==> src/rtl/patmos_reset_ctrl.sv <==
// rtl/patmos_reset_ctrl.sv - reset synchroniser, button debounce and reset stretcher for the Patmos core
//
// Purpose:
//   Produces the active-high core reset. The board reset and the reset button
//   are synchronised, the button is debounced, and every reset is held for at
//   least HOLD_CYCLES after its source clears. The last reset cause and a
//   saturating count of button resets are kept for software/LED debug.
//
// Ports:
//   clk            in   system clock
//   reset          in   asynchronous active-low board / power-on reset
//   btn_in         in   raw asynchronous reset button (polarity per BTN_ACTIVE_HIGH)
//   pll_locked     in   PLL lock, asynchronous, active-high (RESET_CTRL_LOCK_MON_EN only)
//   core_reset     out  active-high core reset, asserts async, deasserts sync
//   rst_cause      out  01 POR, 10 button, 11 lock loss
//   btn_reset_cnt  out  saturating count of button-initiated resets
//
// Optional feature macro: RESET_CTRL_LOCK_MON_EN (adds pll_locked monitoring).

module patmos_reset_ctrl #(
    parameter int SYNC_STAGES     = 2,
    parameter int DEBOUNCE_CYCLES = 16,
    parameter int HOLD_CYCLES     = 8,
    parameter bit BTN_ACTIVE_HIGH = 1'b1
) (
    input  logic       clk,
    input  logic       reset,
    input  logic       btn_in,
`ifdef RESET_CTRL_LOCK_MON_EN
    input  logic       pll_locked,
`endif
    output logic       core_reset,
    output logic [1:0] rst_cause,
    output logic [7:0] btn_reset_cnt
);

    typedef enum logic [1:0] {
        ST_HOLD  = 2'd0,
        ST_RUN   = 2'd1,
        ST_PRESS = 2'd2
    } state_e;

    localparam logic [1:0]  CAUSE_POR  = 2'b01;
    localparam logic [1:0]  CAUSE_BTN  = 2'b10;
    localparam logic [1:0]  CAUSE_LOCK = 2'b11;

    localparam logic [15:0] DB_MAX   = 16'(DEBOUNCE_CYCLES - 1);
    localparam logic [7:0]  HOLD_MAX = 8'(HOLD_CYCLES - 1);
    // The PRESS cycle in which the debounced button is already released counts
    // as the first hold cycle, so a button reset is stretched exactly like POR.
    localparam logic [7:0]  HOLD_ENTRY = (HOLD_CYCLES > 1) ? 8'd1 : 8'd0;

    // ------------------------------------------------------------------
    // Synchronisers
    // ------------------------------------------------------------------
    logic [SYNC_STAGES-1:0] rst_sync_q, rst_sync_d;
    logic [SYNC_STAGES-1:0] btn_sync_q, btn_sync_d;
    logic                   rst_n_s;
    logic                   btn_norm;
    logic                   btn_s;
    logic                   locked_s;
    logic                   lock_lost;

    assign btn_norm = BTN_ACTIVE_HIGH ? btn_in : ~btn_in;
    assign rst_n_s  = rst_sync_q[SYNC_STAGES-1];
    assign btn_s    = btn_sync_q[SYNC_STAGES-1];

    always_comb begin
        rst_sync_d = {rst_sync_q[SYNC_STAGES-2:0], 1'b1};
        btn_sync_d = {btn_sync_q[SYNC_STAGES-2:0], btn_norm};
    end

`ifdef RESET_CTRL_LOCK_MON_EN
    logic [SYNC_STAGES-1:0] lock_sync_q, lock_sync_d;
    logic                   lock_prev_q, lock_prev_d;

    assign locked_s  = lock_sync_q[SYNC_STAGES-1];
    // Only a falling edge counts as loss; lock never achieved is handled by
    // HOLD refusing to exit while unlocked.
    assign lock_lost = lock_prev_q & ~locked_s;

    always_comb begin
        lock_sync_d = {lock_sync_q[SYNC_STAGES-2:0], pll_locked};
        lock_prev_d = locked_s;
    end

    always_ff @(posedge clk or negedge reset) begin
        if (!reset) begin
            lock_sync_q <= '0;
            lock_prev_q <= 1'b0;
        end else begin
            lock_sync_q <= lock_sync_d;
            lock_prev_q <= lock_prev_d;
        end
    end
`else
    assign locked_s  = 1'b1;
    assign lock_lost = 1'b0;
`endif

    // ------------------------------------------------------------------
    // Button debounce
    // ------------------------------------------------------------------
    logic [15:0] db_cnt_q, db_cnt_d;
    logic        btn_db_q, btn_db_d;

    always_comb begin
        btn_db_d = btn_db_q;
        db_cnt_d = '0;
        if (!rst_n_s) begin
            btn_db_d = 1'b0;
            db_cnt_d = '0;
        end else if (btn_s != btn_db_q) begin
            if (db_cnt_q == DB_MAX) begin
                btn_db_d = ~btn_db_q;
            end else begin
                db_cnt_d = db_cnt_q + 16'd1;
            end
        end
    end

    // ------------------------------------------------------------------
    // Reset FSM
    // ------------------------------------------------------------------
    state_e      state_q, state_d;
    logic [7:0]  hold_cnt_q, hold_cnt_d;
    logic [1:0]  rst_cause_q, rst_cause_d;
    logic [7:0]  btn_reset_cnt_q, btn_reset_cnt_d;
    logic        core_reset_q, core_reset_d;

    always_comb begin
        state_d         = state_q;
        hold_cnt_d      = hold_cnt_q;
        rst_cause_d     = rst_cause_q;
        btn_reset_cnt_d = btn_reset_cnt_q;

        if (!rst_n_s) begin
            state_d         = ST_HOLD;
            hold_cnt_d      = '0;
            rst_cause_d     = CAUSE_POR;
            btn_reset_cnt_d = '0;
        end else begin
            unique case (state_q)
                ST_HOLD: begin
                    if (lock_lost) begin
                        hold_cnt_d  = '0;
                        rst_cause_d = CAUSE_LOCK;
                    end else if (btn_db_q) begin
                        state_d = ST_PRESS;
                    end else if (!locked_s) begin
                        // The hold time is measured from lock returning.
                        hold_cnt_d = '0;
                    end else if (hold_cnt_q == HOLD_MAX) begin
                        // A press still being debounced keeps us here, so a
                        // button held through power-on never releases the core.
                        if (!btn_s) begin
                            state_d = ST_RUN;
                        end
                    end else begin
                        hold_cnt_d = hold_cnt_q + 8'd1;
                    end
                end

                ST_RUN: begin
                    if (lock_lost) begin
                        state_d     = ST_HOLD;
                        hold_cnt_d  = '0;
                        rst_cause_d = CAUSE_LOCK;
                    end else if (btn_db_q) begin
                        state_d     = ST_PRESS;
                        rst_cause_d = CAUSE_BTN;
                        if (btn_reset_cnt_q != 8'hFF) begin
                            btn_reset_cnt_d = btn_reset_cnt_q + 8'd1;
                        end
                    end
                end

                ST_PRESS: begin
                    if (lock_lost) begin
                        state_d     = ST_HOLD;
                        hold_cnt_d  = '0;
                        rst_cause_d = CAUSE_LOCK;
                    end else if (!btn_db_q) begin
                        state_d    = ST_HOLD;
                        hold_cnt_d = HOLD_ENTRY;
                    end
                end

                default: begin
                    state_d    = ST_HOLD;
                    hold_cnt_d = '0;
                end
            endcase
        end

        // Registered from the next state so the output is glitch-free.
        core_reset_d = (state_d != ST_RUN);
    end

    always_ff @(posedge clk or negedge reset) begin
        if (!reset) begin
            rst_sync_q      <= '0;
            btn_sync_q      <= '0;
            db_cnt_q        <= '0;
            btn_db_q        <= 1'b0;
            state_q         <= ST_HOLD;
            hold_cnt_q      <= '0;
            rst_cause_q     <= CAUSE_POR;
            btn_reset_cnt_q <= '0;
            core_reset_q    <= 1'b1;
        end else begin
            rst_sync_q      <= rst_sync_d;
            btn_sync_q      <= btn_sync_d;
            db_cnt_q        <= db_cnt_d;
            btn_db_q        <= btn_db_d;
            state_q         <= state_d;
            hold_cnt_q      <= hold_cnt_d;
            rst_cause_q     <= rst_cause_d;
            btn_reset_cnt_q <= btn_reset_cnt_d;
            core_reset_q    <= core_reset_d;
        end
    end

    assign core_reset    = core_reset_q;
    assign rst_cause     = rst_cause_q;
    assign btn_reset_cnt = btn_reset_cnt_q;

endmodule
==> config.mk <==
export PLATFORM = ihp-sg13g2
export DESIGN_NAME = patmos_reset_ctrl
export DESIGN_NICKNAME = d
export VERILOG_FILES = /design/src/rtl/patmos_reset_ctrl.sv
export SDC_FILE = /design/constraint.sdc
export NUM_CORES = 1
export LEC_CHECK = 0
export BUFFER_PORTS_ARGS = -buffer_cell sg13g2_buf_4
export CORE_UTILIZATION = 60
export CTS_CLUSTER_SIZE = 5
export DETAILED_ROUTE_END_ITERATION = 8
export PLACE_DENSITY_LB_ADDON = 0.12
export SETUP_SLACK_MARGIN = 0.05
export SKIP_LAST_GASP = 1
export SLEW_MARGIN = 20
export SYNTH_ARGS = -nofsm -noshare
export SYNTH_HDL_FRONTEND = slang
export SYNTH_SLANG_ARGS = --single-unit
==> constraint.sdc <==
create_clock -name clk -period 2.5 [get_ports clk]
set_input_delay 0 -clock clk [delete_from_list [all_inputs] [get_ports clk]]
set_output_delay 0 -clock clk [all_outputs]
set_load 0.05 [all_outputs]
# --- Word-level counts from Yosys, hierarchy flattened ---
# Cells that the tools add are included.
totals:
  regBits: 42
  inputBits: 3
  out_inout_bits: 11
  elab_cells: 59
op_classes:
  addsub: 3
  eq_ne: 16
  muxes: 25
  bitwise: 1
  reduce_logical: 5
ops:
  columns: ["operator", "count"]
  rows:
  - ["two-way mux 8 bit", 8]
  - ["two-way mux 16 bit", 3]
  - ["case mux 8 bit (3 select lines)", 1]
  - ["two-way mux 2 bit", 9]
  - ["adder 16 x 1 -> 16 bit (second input constant)", 1]
  - ["adder 8 x 1 -> 8 bit (second input constant)", 2]
  - ["== test 16 x 4 -> 1 bit (second input constant)", 1]
  - ["!= test 2 x 1 -> 1 bit (second input constant)", 6]
  - ["!= test 3 bit (second input constant)", 3]
  - ["== test 8 x 3 -> 1 bit (second input constant)", 1]
  - ["!= test 8 bit (second input constant)", 1]
  - ["case mux 2 bit (3 select lines)", 1]
  - ["AND reduction 2 bit", 2]
  - ["AND reduction 4 bit", 1]
  - ["two-way mux 1 bit", 3]
  - ["AND reduction 3 bit", 1]
  - ["== test 2 x 1 -> 1 bit (second input constant)", 1]
  - ["== test 2 bit (second input constant)", 1]
  - ["zero test 2 bit", 1]
  - ["!= test 2 bit (second input constant)", 1]
  - ["!= test 1 bit", 1]
  - ["NOT 1 bit", 1]

# --- Longest topological paths before layout ---
# Gate-level depths: netlist (run 1).
depth:
  word_depth: 6
  depth_mapped: 5
  ltp_nobuf: 4

# --- Least setup slack after synthesis (run 1) ---
# OpenSTA, ideal clock, no wires.
synth_path:
  kind: "reg2reg"
  from: "register btn_reset_cnt_q[1] (netlist: btn_reset_cnt[1])"
  to: "register btn_reset_cnt_q[6] (netlist: btn_reset_cnt[6])"
  setup_time_ps: 117
  t_arrival_ps: 959
  required_ps: 2383
  slack_ps: 1424
  stages_incl_launch_ff: 5
  path_buffers: 0
  period_less_slack_ps: 1076
  path_cell_list: "dfrbpq_1 -> nand3_1 -> nor4_1 -> mux2_1 -> and2_1"
synth_via:
  elab_chain_cells: 5
  word_cells_on_any_way: 8
  classes_between: "add/sub: 1; eq/ne: 2; mux: 4; reduce/logical: 1"
synth_lines:
  columns: ["item", "line", "rtl"]
  rows:
  - ["from (decl)", "128", "logic [7:0] btn_reset_cnt_q, btn_reset_cnt_d;"]
  - ["from (signal assigned)", "219", "btn_reset_cnt_q <= btn_reset_cnt_d;"]
  - ["adder 8 x 1 -> 8 bit", "173", "btn_reset_cnt_d = btn_reset_cnt_q + 8'd1;"]
  - ["two-way mux 8 bit", "172", "if (btn_reset_cnt_q != 8'hFF) begin"]
  - ["two-way mux 8 bit", "169", "end else if (btn_db_q) begin"]
  - ["two-way mux 8 bit", "143", "unique case (state_q)"]
  - ["two-way mux 8 bit", "137", "if (!rst_n_s) begin"]
# Several ways; a longest one is shown, not always the timed one. The select of a mux whose other input is x is not followed.
# A chain may end at the register's enable or synchronous reset.

# --- Worst setup path after layout (run 1) ---
layout_path:
  from: "register state_q[0]"
  to: "register hold_cnt_q[0]"
layout_via:
  elab_chain_cells: 3
  word_cells_on_any_way: 10
  classes_between: "eq/ne: 6; mux: 2; reduce/logical: 2"
layout_lines:
  columns: ["item", "line", "rtl"]
  rows:
  - ["from (decl)", "125", "state_e state_q, state_d;"]
  - ["from (signal assigned)", "216", "state_q <= state_d;"]
  - ["== test 2 bit, or another cell as far along", "143", null]
  - ["!= test 3 bit (no source line), or another cell as far along", null, null]
  - ["AND reduction 4 bit (no source line) / two-way mux 8 bit (equally long branches)", null, null]
  - ["to (signal assigned)", "217", "hold_cnt_q <= hold_cnt_d;"]
  - ["to (decl)", "126", "logic [7:0] hold_cnt_q, hold_cnt_d;"]
# Several ways; a longest one is shown, not always the timed one.

==> impl_metrics.yaml, run 1 <==
status:
  status: "finished clean"
clock_tree:
  clk_latency_ps: 220
  tritoncts: "built"
  cts_made_buffers: 9
  cts_buffer_depth: 2
  clkSinkCount: 42
  cts.reportedPaths.clkPinSlew_ps: 50
  cts_setup_buffers: 0
  cts-root-buf: "buf_4"
  htreeDepth: 3
synth:
  yosysSeqAreaShare: 0.547
  syn_inst: 215
  syn-cell-area_sq_mm: 0.00376
  ys_types: 30
  ys_seq_elements: 42
  synth_nets: 218
  yosysWarnings: 1
  postSynthAreaPerCell_sq_um: 17.5
  synthFlopType: "dfrbpq_1"
timing:
  finClkSkew_ps: 4.86
  fmax_mhz: 809
  drv_slew: 0
  hold_viol_final: 0
  hold_slack_ps: 190
  setup_viol: 0
  maxSlewHeadroom: 0.852
  tns_ps: 0
  period_share: 0.494
  rsz0062_at_grt: "false"
  period_minus_slack_ps: 1240
  max_slew.worst_pin.slew_ps: 370
  drv_fanout: 0
worst_setup_path:
  rr_worst_depth: 5
  worstPathRequired_ps: 2610
  crit_path_start: "state_q[0]"
  rr_endpoint: "hold_cnt_q[0]"
  crit_chain: "buf_1 -> nand2_1 -> and2_1 -> a22oi_1 -> mux2_1"
  startpoint_type: "register"
  crit_slowest_cell: "a22oi_1"
  critPathMaxStageDelay_ps: 300
  cp_max_fo: 8
  arrival_ps: 1350
  r2r_slack_ps: 1260
  path_class: "reg -> reg"
  crit_end: "hold_cnt_q[0]"
  critPathCaptureType: "register"
  r2r_start: "state_q[0]"
pwr:
  power_mw: 1.25
  cellLeakagePower_nw: 134
  p_per_area_mw_per_mm2: 300
  irDropWorstVdd_mv: 2.14
finish:
  num-nets-final: 250
  drive_gt1_frac: 0.0996
  design_area_sq_mm: 0.00416
  syn2layout_area_growth_pct: 10.5
  fin_util: 0.699
  num_antenna_cells: 0
flow_run:
  maxCapViolCount: 0
placement:
  place_congestion: 0.475
  post-dp-hpwl_mm: 4.10
  portBuffers: 13
  placed_area_sq_mm: 0.00396
drt:
  firstDrtPassIters: 4
  drtAntennaViolNets: 0
  viasPerCell: 6.53
  drc: 0
  drt_iter0_markers: 131
  routed_wl_mm: 5.45
  wl_per_cell_microns: 21.7
  vias: 1639
hold_path:
  hold_path_class: "reg -> reg"
global_routing:
  grt_pass1_wl_mm: 9.33
  grt_usage: 0.0644
  grt_max_degree: 9
  antenna_found_initial: 0
  grt_pass1_vias: 1632
  grt_remaining_overflow: 0
die:
  dieArea_sq_mm: 0.0130
  rows: 20
  coreArea_sq_mm: 0.00595
  chipHeight_microns: 114
  pin_count: 14
  taps: 0
  die_w_microns: 114
  initial_core_util: 0.633
-- stage by stage --
step	instances	setup slack, ps
after floorplan	215	1420
after global placement	234	1350
after detailed placement	234	1280
after CTS	251	1270
after global routing	251	1180
final	251	1260
-- kinds of logic after synthesis --
logic type      Yosys count  share of synthesized area
simple gates             98                      0.253
flops                    42                      0.547
compound gates           35                     0.0881
buf+inv                  23                     0.0453
xor+xnor                 12                     0.0463
mux                       4                     0.0193
other cells               1                    0.00193
-- synth_stat cells (2+ instances only) --
cell,n,share of area
nand2b_1,3,0.0072
nor3_2,2,0.0087
nand3b_1,3,0.010
xor2_1,6,0.023
o21ai_1,14,0.034
a22oi_1,6,0.017
and2_1,8,0.019
xnor2_1,6,0.023
dfrbpq_1,42,0.55
or3_1,2,0.0067
nor4_1,6,0.017
nand2_1,15,0.029
buf_8,2,0.013
nor3_1,5,0.012
nor2_1,20,0.039
nand4_1,11,0.032
nor2b_1,4,0.0096
nand3_1,6,0.014
a21oi_1,14,0.034
and3_1,6,0.020
and4_1,4,0.015
inv_1,17,0.025
mux2_1,4,0.019
buf_1,3,0.0058
-- how the worst min path moves through the flow --
stage          slack, ps            end  cells after the start          start
2_1_floorplan         30  btn_sync_q[0]                      0         btn_in
3_3_place_gp          90  btn_sync_q[0]                      1         btn_in
3_5_place_dp          90  btn_sync_q[0]                      1         btn_in
4_1_cts              190  rst_sync_q[1]                      0  rst_sync_q[0]
5_1_grt              200  rst_sync_q[1]                      0  rst_sync_q[0]
6_report             190  rst_sync_q[1]                      0  rst_sync_q[0]
-- critical path, delay by kind of cell, from the launching register on --
kind | cells | cell delay, ps
DFF | 1 | 230
muxes | 1 | 230
and+or+nand+nor | 2 | 220
AOI/OAI and AO/OA | 1 | 300
buffers and inverters | 1 | 140
-- where the power goes --
part	switching, mW	internal, mW
Clock	0.151	0.139
Sequential	0.00697	0.915
Combinational	0.0214	0.0119
Total	0.179	1.07
-- flip-flops by register name, indices dropped and copies added (netlist names) --
| signal | flops |
|---|---|
| state_q | 2 |
| rst_sync_q | 2 |
| btn_sync_q | 2 |
| db_cnt_q | 16 |
| core_reset | 1 |
| btn_reset_cnt | 8 |
| btn_db_q | 1 |
| hold_cnt_q | 8 |
| rst_cause | 2 |
-- cell usage in the layout (no fill, tap or decap), drive strengths merged --
cell and count:
nand3b 3, inv 23, nand2b 3, nor2 20, a21o 1, tiehi 1
o21ai 14, and2 8, and3 6, xor2 6, nand4 11, nor4 7
nor2b 4, or2 1, nor3 7, buf 34, dlygate4sd3 2, nand2 15
or3 2, dfrbpq 42, xnor2 6, or4 1, nand3 6, and4 4
a22oi 6, mux2 4, a21oi 14
-- layout make-up --
| type | instances | area [sq um] |
|---|---|---|
| Sequential cell | 42 | 2060 |
| Clock inverter | 6 | 32.7 |
| Timing Repair Buffer | 27 | 308 |
| Inverter | 17 | 92.5 |
| Fill cell | 270 | 1790 |
| Tie cell | 1 | 7.26 |
| Multi-Input combinational cell | 149 | 1530 |
| Clock buffer | 9 | 131 |
-- what timing repair did --
| item | CTS | global route |
|---|---|---|
| resized for setup | 0 | 0 |
| hold endpoints to repair | 5 | 0 |
| hold buffers | 2 | 0 |
-- routing by layer --
layer	part of all wire	global-route usage	wire [microns]	vias up
Metal4	0.044	0	239	0
Metal1	-	-	-	850
Metal3	0.43	0.101	2340	55
Metal2	0.53	0.164	2880	734
Metal5	0	0	0	-
Power figures use the tool's default switching activity.
==> inputs of run 2 (changes only) <==
- CORE_UTILIZATION: 60 -> 53
- clock period: 2.5 -> 1.12 ns (I/O delays scaled with it)
==> run 2 against run 1 <==
  * Flip-flop and latch count did not move
  * Count of clock-buffer cells in the layout did not move
  * Via count rose by 2.7%
  * Total power rose by 120%
  * Non-clock buffer count rose by 14
  * Cell area rose by 3.1%
  * Register-to-register slack got worse by 1200 ps
==> impl_metrics.yaml, run 2 (synthesized netlist as in run 1, its figures left out) <==
worst_setup_path:
  arrival_ps: 1120
  critPathCaptureType: "register"
  r2r_start: "hold_cnt_q[4]"
  cp_max_fo: 6
  rr_worst_depth: 5
  r2r_slack_ps: 90
  worstPathRequired_ps: 1220
  rr_endpoint: "hold_cnt_q[3]"
  startpoint_type: "register"
  path_class: "reg -> reg"
placement:
  placed_area_sq_mm: 0.00404
  place_congestion: 0.454
  portBuffers: 13
  post-dp-hpwl_mm: 4.23
status:
  status: "finished clean"
die:
  taps: 0
  pin_count: 14
  chipHeight_microns: 119
  dieArea_sq_mm: 0.0142
  rows: 21
  initial_core_util: 0.565
  die_w_microns: 119
  coreArea_sq_mm: 0.00667
drt:
  top_layer_used: "Metal5"
  wl_metal3_mm: 2.34
  drt_iter0_markers: 92
  wl_per_cell_microns: 21.9
  firstDrtPassIters: 4
  metal4_length_microns: 246
  vias: 1683
  metal2_length_mm: 3.18
  routed_wl_mm: 5.81
  drtAntennaViolNets: 0
  viasPerCell: 6.35
  drc: 0
finish:
  largest_reg_flops: 16
  final_cell_mix: "dfrbpq_1 (33), inv_1 (23), buf_4 (22)"
  seq_area_sq_mm: 0.00207
  fin_util: 0.643
  regMostFlops: "db_cnt_q"
  design_area_sq_mm: 0.00429
  num_antenna_cells: 0
  n_fill_cell: 342
  multiInputGateArea_sq_mm: 0.00154
  syn2layout_area_growth_pct: 13.9
  layout_commonest_cell: "dfrbpq_1"
  drive_gt1_frac: 0.158
  num-nets-final: 264
clock_tree:
  clk_latency_ps: 230
  tritoncts: "built"
  clkSinkCount: 42
  cts_made_buffers: 9
  htreeDepth: 3
  cts.reportedPaths.clkPinSlew_ps: 40
  cts_buffer_depth: 2
  cts-root-buf: "buf_4"
timing:
  drv_slew: 0
  period_share: 0.916
  setup_viol: 0
  rsz0062_at_grt: "true"
  fmax_mhz: 975
  max_slew.worst_pin.slew_ps: 284
  maxSlewHeadroom: 0.887
  tns_ps: 0
  finClkSkew_ps: 2.75
  hold_viol_final: 0
  period_minus_slack_ps: 1030
  drv_fanout: 0
pwr:
  cellLeakagePower_nw: 167
  power_mw: 2.79
  p_per_area_mw_per_mm2: 650
  irDropWorstVdd_mv: 3.26
global_routing:
  grt_pass1_vias: 1625
  grt_remaining_overflow: 0
  grt_max_degree: 9
  grt_usage: 0.0590
  antenna_found_initial: 0
  grt_pass1_wl_mm: 9.42
flow_run:
  maxCapViolCount: 0
hold_path:
  hold_path_class: "in -> async"
run 2: changes by cell type in the layout (fill, tap and decap cells not counted), sizes merged:
cell,change
buf,+15
dlygate4sd3,-1
run 2: cell type report:
class                   instances  area share
clock inverters                 6     0.00761
clock buffers                   9      0.0305
flip-flops and latches         42       0.484
repair buffers                 41      0.0960
multi-input cells             149       0.359
inverters                      17      0.0216
tie cells                       1     0.00169
run 2: how the worst max path moves through the flow:
stage	start	endpoint	cells after the start
3_5_place_dp	db_cnt_q[0]	db_cnt_q[12]	4
5_1_grt	rst_sync_q[1]	hold_cnt_q[5]	4
2_1_floorplan	btn_reset_cnt[0]	btn_reset_cnt[6]	4
3_3_place_gp	db_cnt_q[0]	db_cnt_q[15]	5
6_report	hold_cnt_q[4]	hold_cnt_q[3]	5
4_1_cts	db_cnt_q[0]	db_cnt_q[12]	4
run 2: worst max-delay path, stage by stage, from the launching register on:
cell	delay (ps)
dfrbpq_1	210
or4_1	230
nor3_2	80
a22oi_1	140
buf_2	140
a22oi_1	80
run 2: routing by layer:
metal	global-route usage	vias to the layer above
Metal1	-	881
Metal3	0.0877	58
Metal5	0	-
Metal4	0.000333	5
Metal2	0.156	739
run 2: what timing repair did:
action,4_1_cts,5_1_grt
setup buffers,0,5
gates resized for setup,0,12
hold endpoints to repair,1,0
hold buffers,1,0
setup endpoints to repair,0,17
run 2: power breakdown:
part           total, mW  internal (mW)  switching [mW]
Clock              0.650          0.311           0.339
Sequential          2.06           2.05          0.0169
Combinational     0.0771         0.0280          0.0490
run 2: per-stage QoR:
step	setup slack, ps	hold slack, ps	cells
4_1_cts	58.9	87.5	260
2_1_floorplan	61.8	32.2	215
5_1_grt	12.9	81.4	265
3_3_place_gp	97.2	92.1	244
6_report	93.9	87.5	265
3_5_place_dp	73.7	92.9	244
==> inputs of run 3 (changes only) <==
- CORE_UTILIZATION: 53 -> 45
==> run 3 against run 2 <==
  * First-iteration DRC count decreased by 13%
  * Clock power up 2%
  * Global-route usage decreased by 0.28 points
  * Critical path type unchanged
  * Largest cell class unchanged
  * Flip-flop and latch count did not move
  * Highest routed layer is now Metal4
  * Routed wire length is 9.3% higher
==> impl_metrics.yaml, run 3 (synthesized netlist as in run 1, its figures left out) <==
drt:
  metal4_length_microns: 157
  wl_metal3_mm: 2.39
  drt_iter0_markers: 80
  drc: 0
  vias: 1660
  metal2_length_mm: 3.81
  routed_wl_mm: 6.35
  firstDrtPassIters: 4
  drtAntennaViolNets: 0
  wl_per_cell_microns: 23.7
  viasPerCell: 6.19
placement:
  place_congestion: 0.447
  portBuffers: 13
  dp_slack_ps: 50.2
  post-dp-hpwl_mm: 4.46
timing:
  tns_ps: 0
  rsz0062_at_grt: "true"
  period_share: 0.919
  setup_viol: 0
  finClkSkew_ps: 3.42
  drv_slew: 0
  max_slew.worst_pin.slew_ps: 198
  fmax_mhz: 972
  period_minus_slack_ps: 1030
  maxSlewHeadroom: 0.921
  hold_viol_final: 0
  layout_setup_ws_ps: 90.8
  drv_fanout: 0
worst_setup_path:
  r2r_start: "hold_cnt_q[0]"
  critPathMaxStageDelay_ps: 220
  path_delay_family: "simple AND/OR/NAND/NOR gates"
  path_class: "reg -> reg"
  arrival_ps: 1150
  path_buf_inv: 1
  cp_max_fo: 4
  worstPathRequired_ps: 1240
  rr_worst_depth: 5
  startpoint_type: "register"
  rr_endpoint: "hold_cnt_q[7]"
  r2r_slack_ps: 90
  critPathCaptureType: "register"
  crit_end: "hold_cnt_q[7]"
  cp.depth: 5
  crit_slowest_cell: "and4_1"
  crit_path_start: "hold_cnt_q[0]"
  crit_chain: "buf_1 -> and4_1 -> and3_1 -> o21ai_1 -> a21o_1"
clock_tree:
  tritoncts: "built"
  cts_made_buffers: 9
  clkSinkCount: 42
  cts_buffer_depth: 2
  htreeDepth: 3
  cts.reportedPaths.clkPinSlew_ps: 50
  clk_latency_ps: 230
  cts-root-buf: "buf_4"
finish:
  seq_area_sq_mm: 0.00207
  largest_reg_flops: 16
  regMostFlops: "db_cnt_q"
  drive_gt1_frac: 0.160
  n_fill_cell: 465
  fin_util: 0.547
  num-nets-final: 267
  layout_commonest_cell: "dfrbpq_1"
  multiInputGateArea_sq_mm: 0.00155
  final_cell_mix: "dfrbpq_1 (34), inv_1 (23), buf_4 (23), buf_1 (23), nor2_1 (19)"
  num_antenna_cells: 0
  syn2layout_area_growth_pct: 15.2
global_routing:
  grt_usage: 0.0562
  grt_pass1_wl_mm: 10.0
  grt_remaining_overflow: 0
  antenna_found_initial: 0
  grt_pass1_vias: 1667
  grt_max_degree: 9
die:
  pin_count: 14
  taps: 0
  initial_core_util: 0.475
  die_w_microns: 126
  rows: 23
  coreArea_sq_mm: 0.00793
  chipHeight_microns: 126
  dieArea_sq_mm: 0.0160
pwr:
  cellLeakagePower_nw: 241
  p_per_area_mw_per_mm2: 647
  irDropWorstVdd_mv: 4.12
flow_run:
  maxCapViolCount: 0
status:
  status: "finished clean"
hold_path:
  hold_path_class: "reg -> reg"
run 3: changes by cell type in the layout (fill, tap and decap cells not counted), sizes merged:
cell | previous run | this run
dlygate4sd3 | 1 | 2
buf | 49 | 51
run 3: report_power, final:
part | internal [mW] | switching [mW]
Combinational | 0.0305 | 0.0519
Sequential | 2.04 | 0.0151
Clock | 0.311 | 0.352
run 3: what timing repair did:
item,4_1_cts,5_1_grt
pin swaps,1,6
gates resized for setup,0,11
hold endpoints to repair,5,0
setup buffers,1,6
setup endpoints to repair,2,18
hold buffers,2,0
run 3: worst register-to-register path: stages (launching register included):
cell and delay [ps]:
dfrbpq_1 210, buf_1 120, and4_1 220, and3_1 160, o21ai_1 80, a21o_1 120
run 3: routing by layer:
metal   vias to the layer above  GRT usage  share of wire
Metal2                      745      0.160           0.60
Metal3                       28     0.0750           0.38
Metal4                        0          0          0.025
Metal1                      887          -              -
Metal5                        -          0              0
run 3: worst min-delay path by stage:
| stage | end | start | slack, ps | cells past startpoint |
|---|---|---|---|---|
| after floorplan | btn_sync_q[0] | btn_in | 30 | 0 |
| after global placement | btn_sync_q[0] | btn_in | 90 | 1 |
| after detailed placement | btn_sync_q[0] | btn_in | 90 | 1 |
| after CTS | btn_sync_q[1] | btn_sync_q[0] | 200 | 0 |
| after global routing | btn_sync_q[1] | btn_sync_q[0] | 200 | 0 |
| final | btn_sync_q[1] | btn_sync_q[0] | 200 | 0 |
run 3: final cells by class:
type | instances | share of cell area
Inverter | 17 | 0.0213
Tie cell | 1 | 0.00167
Timing Repair Buffer | 44 | 0.103
Clock buffer | 9 | 0.0301
Multi-Input combinational cell | 149 | 0.358
Clock inverter | 6 | 0.00753
Sequential cell | 42 | 0.478
run 3: stage by stage:
| stage | instances | instance area, sq um | total power [mW] | hold WS (ps) |
|---|---|---|---|---|
| final | 268 | 4340 | 2.80 | 199 |
| after global routing | 268 | 4340 | 2.90 | 204 |
| after CTS | 262 | 4260 | 2.83 | 201 |
| after detailed placement | 244 | 4050 | 2.16 | 93.6 |
| after global placement | 244 | 4050 | 2.16 | 92.5 |
| after floorplan | 215 | 3770 | 2.12 | 32.2 |
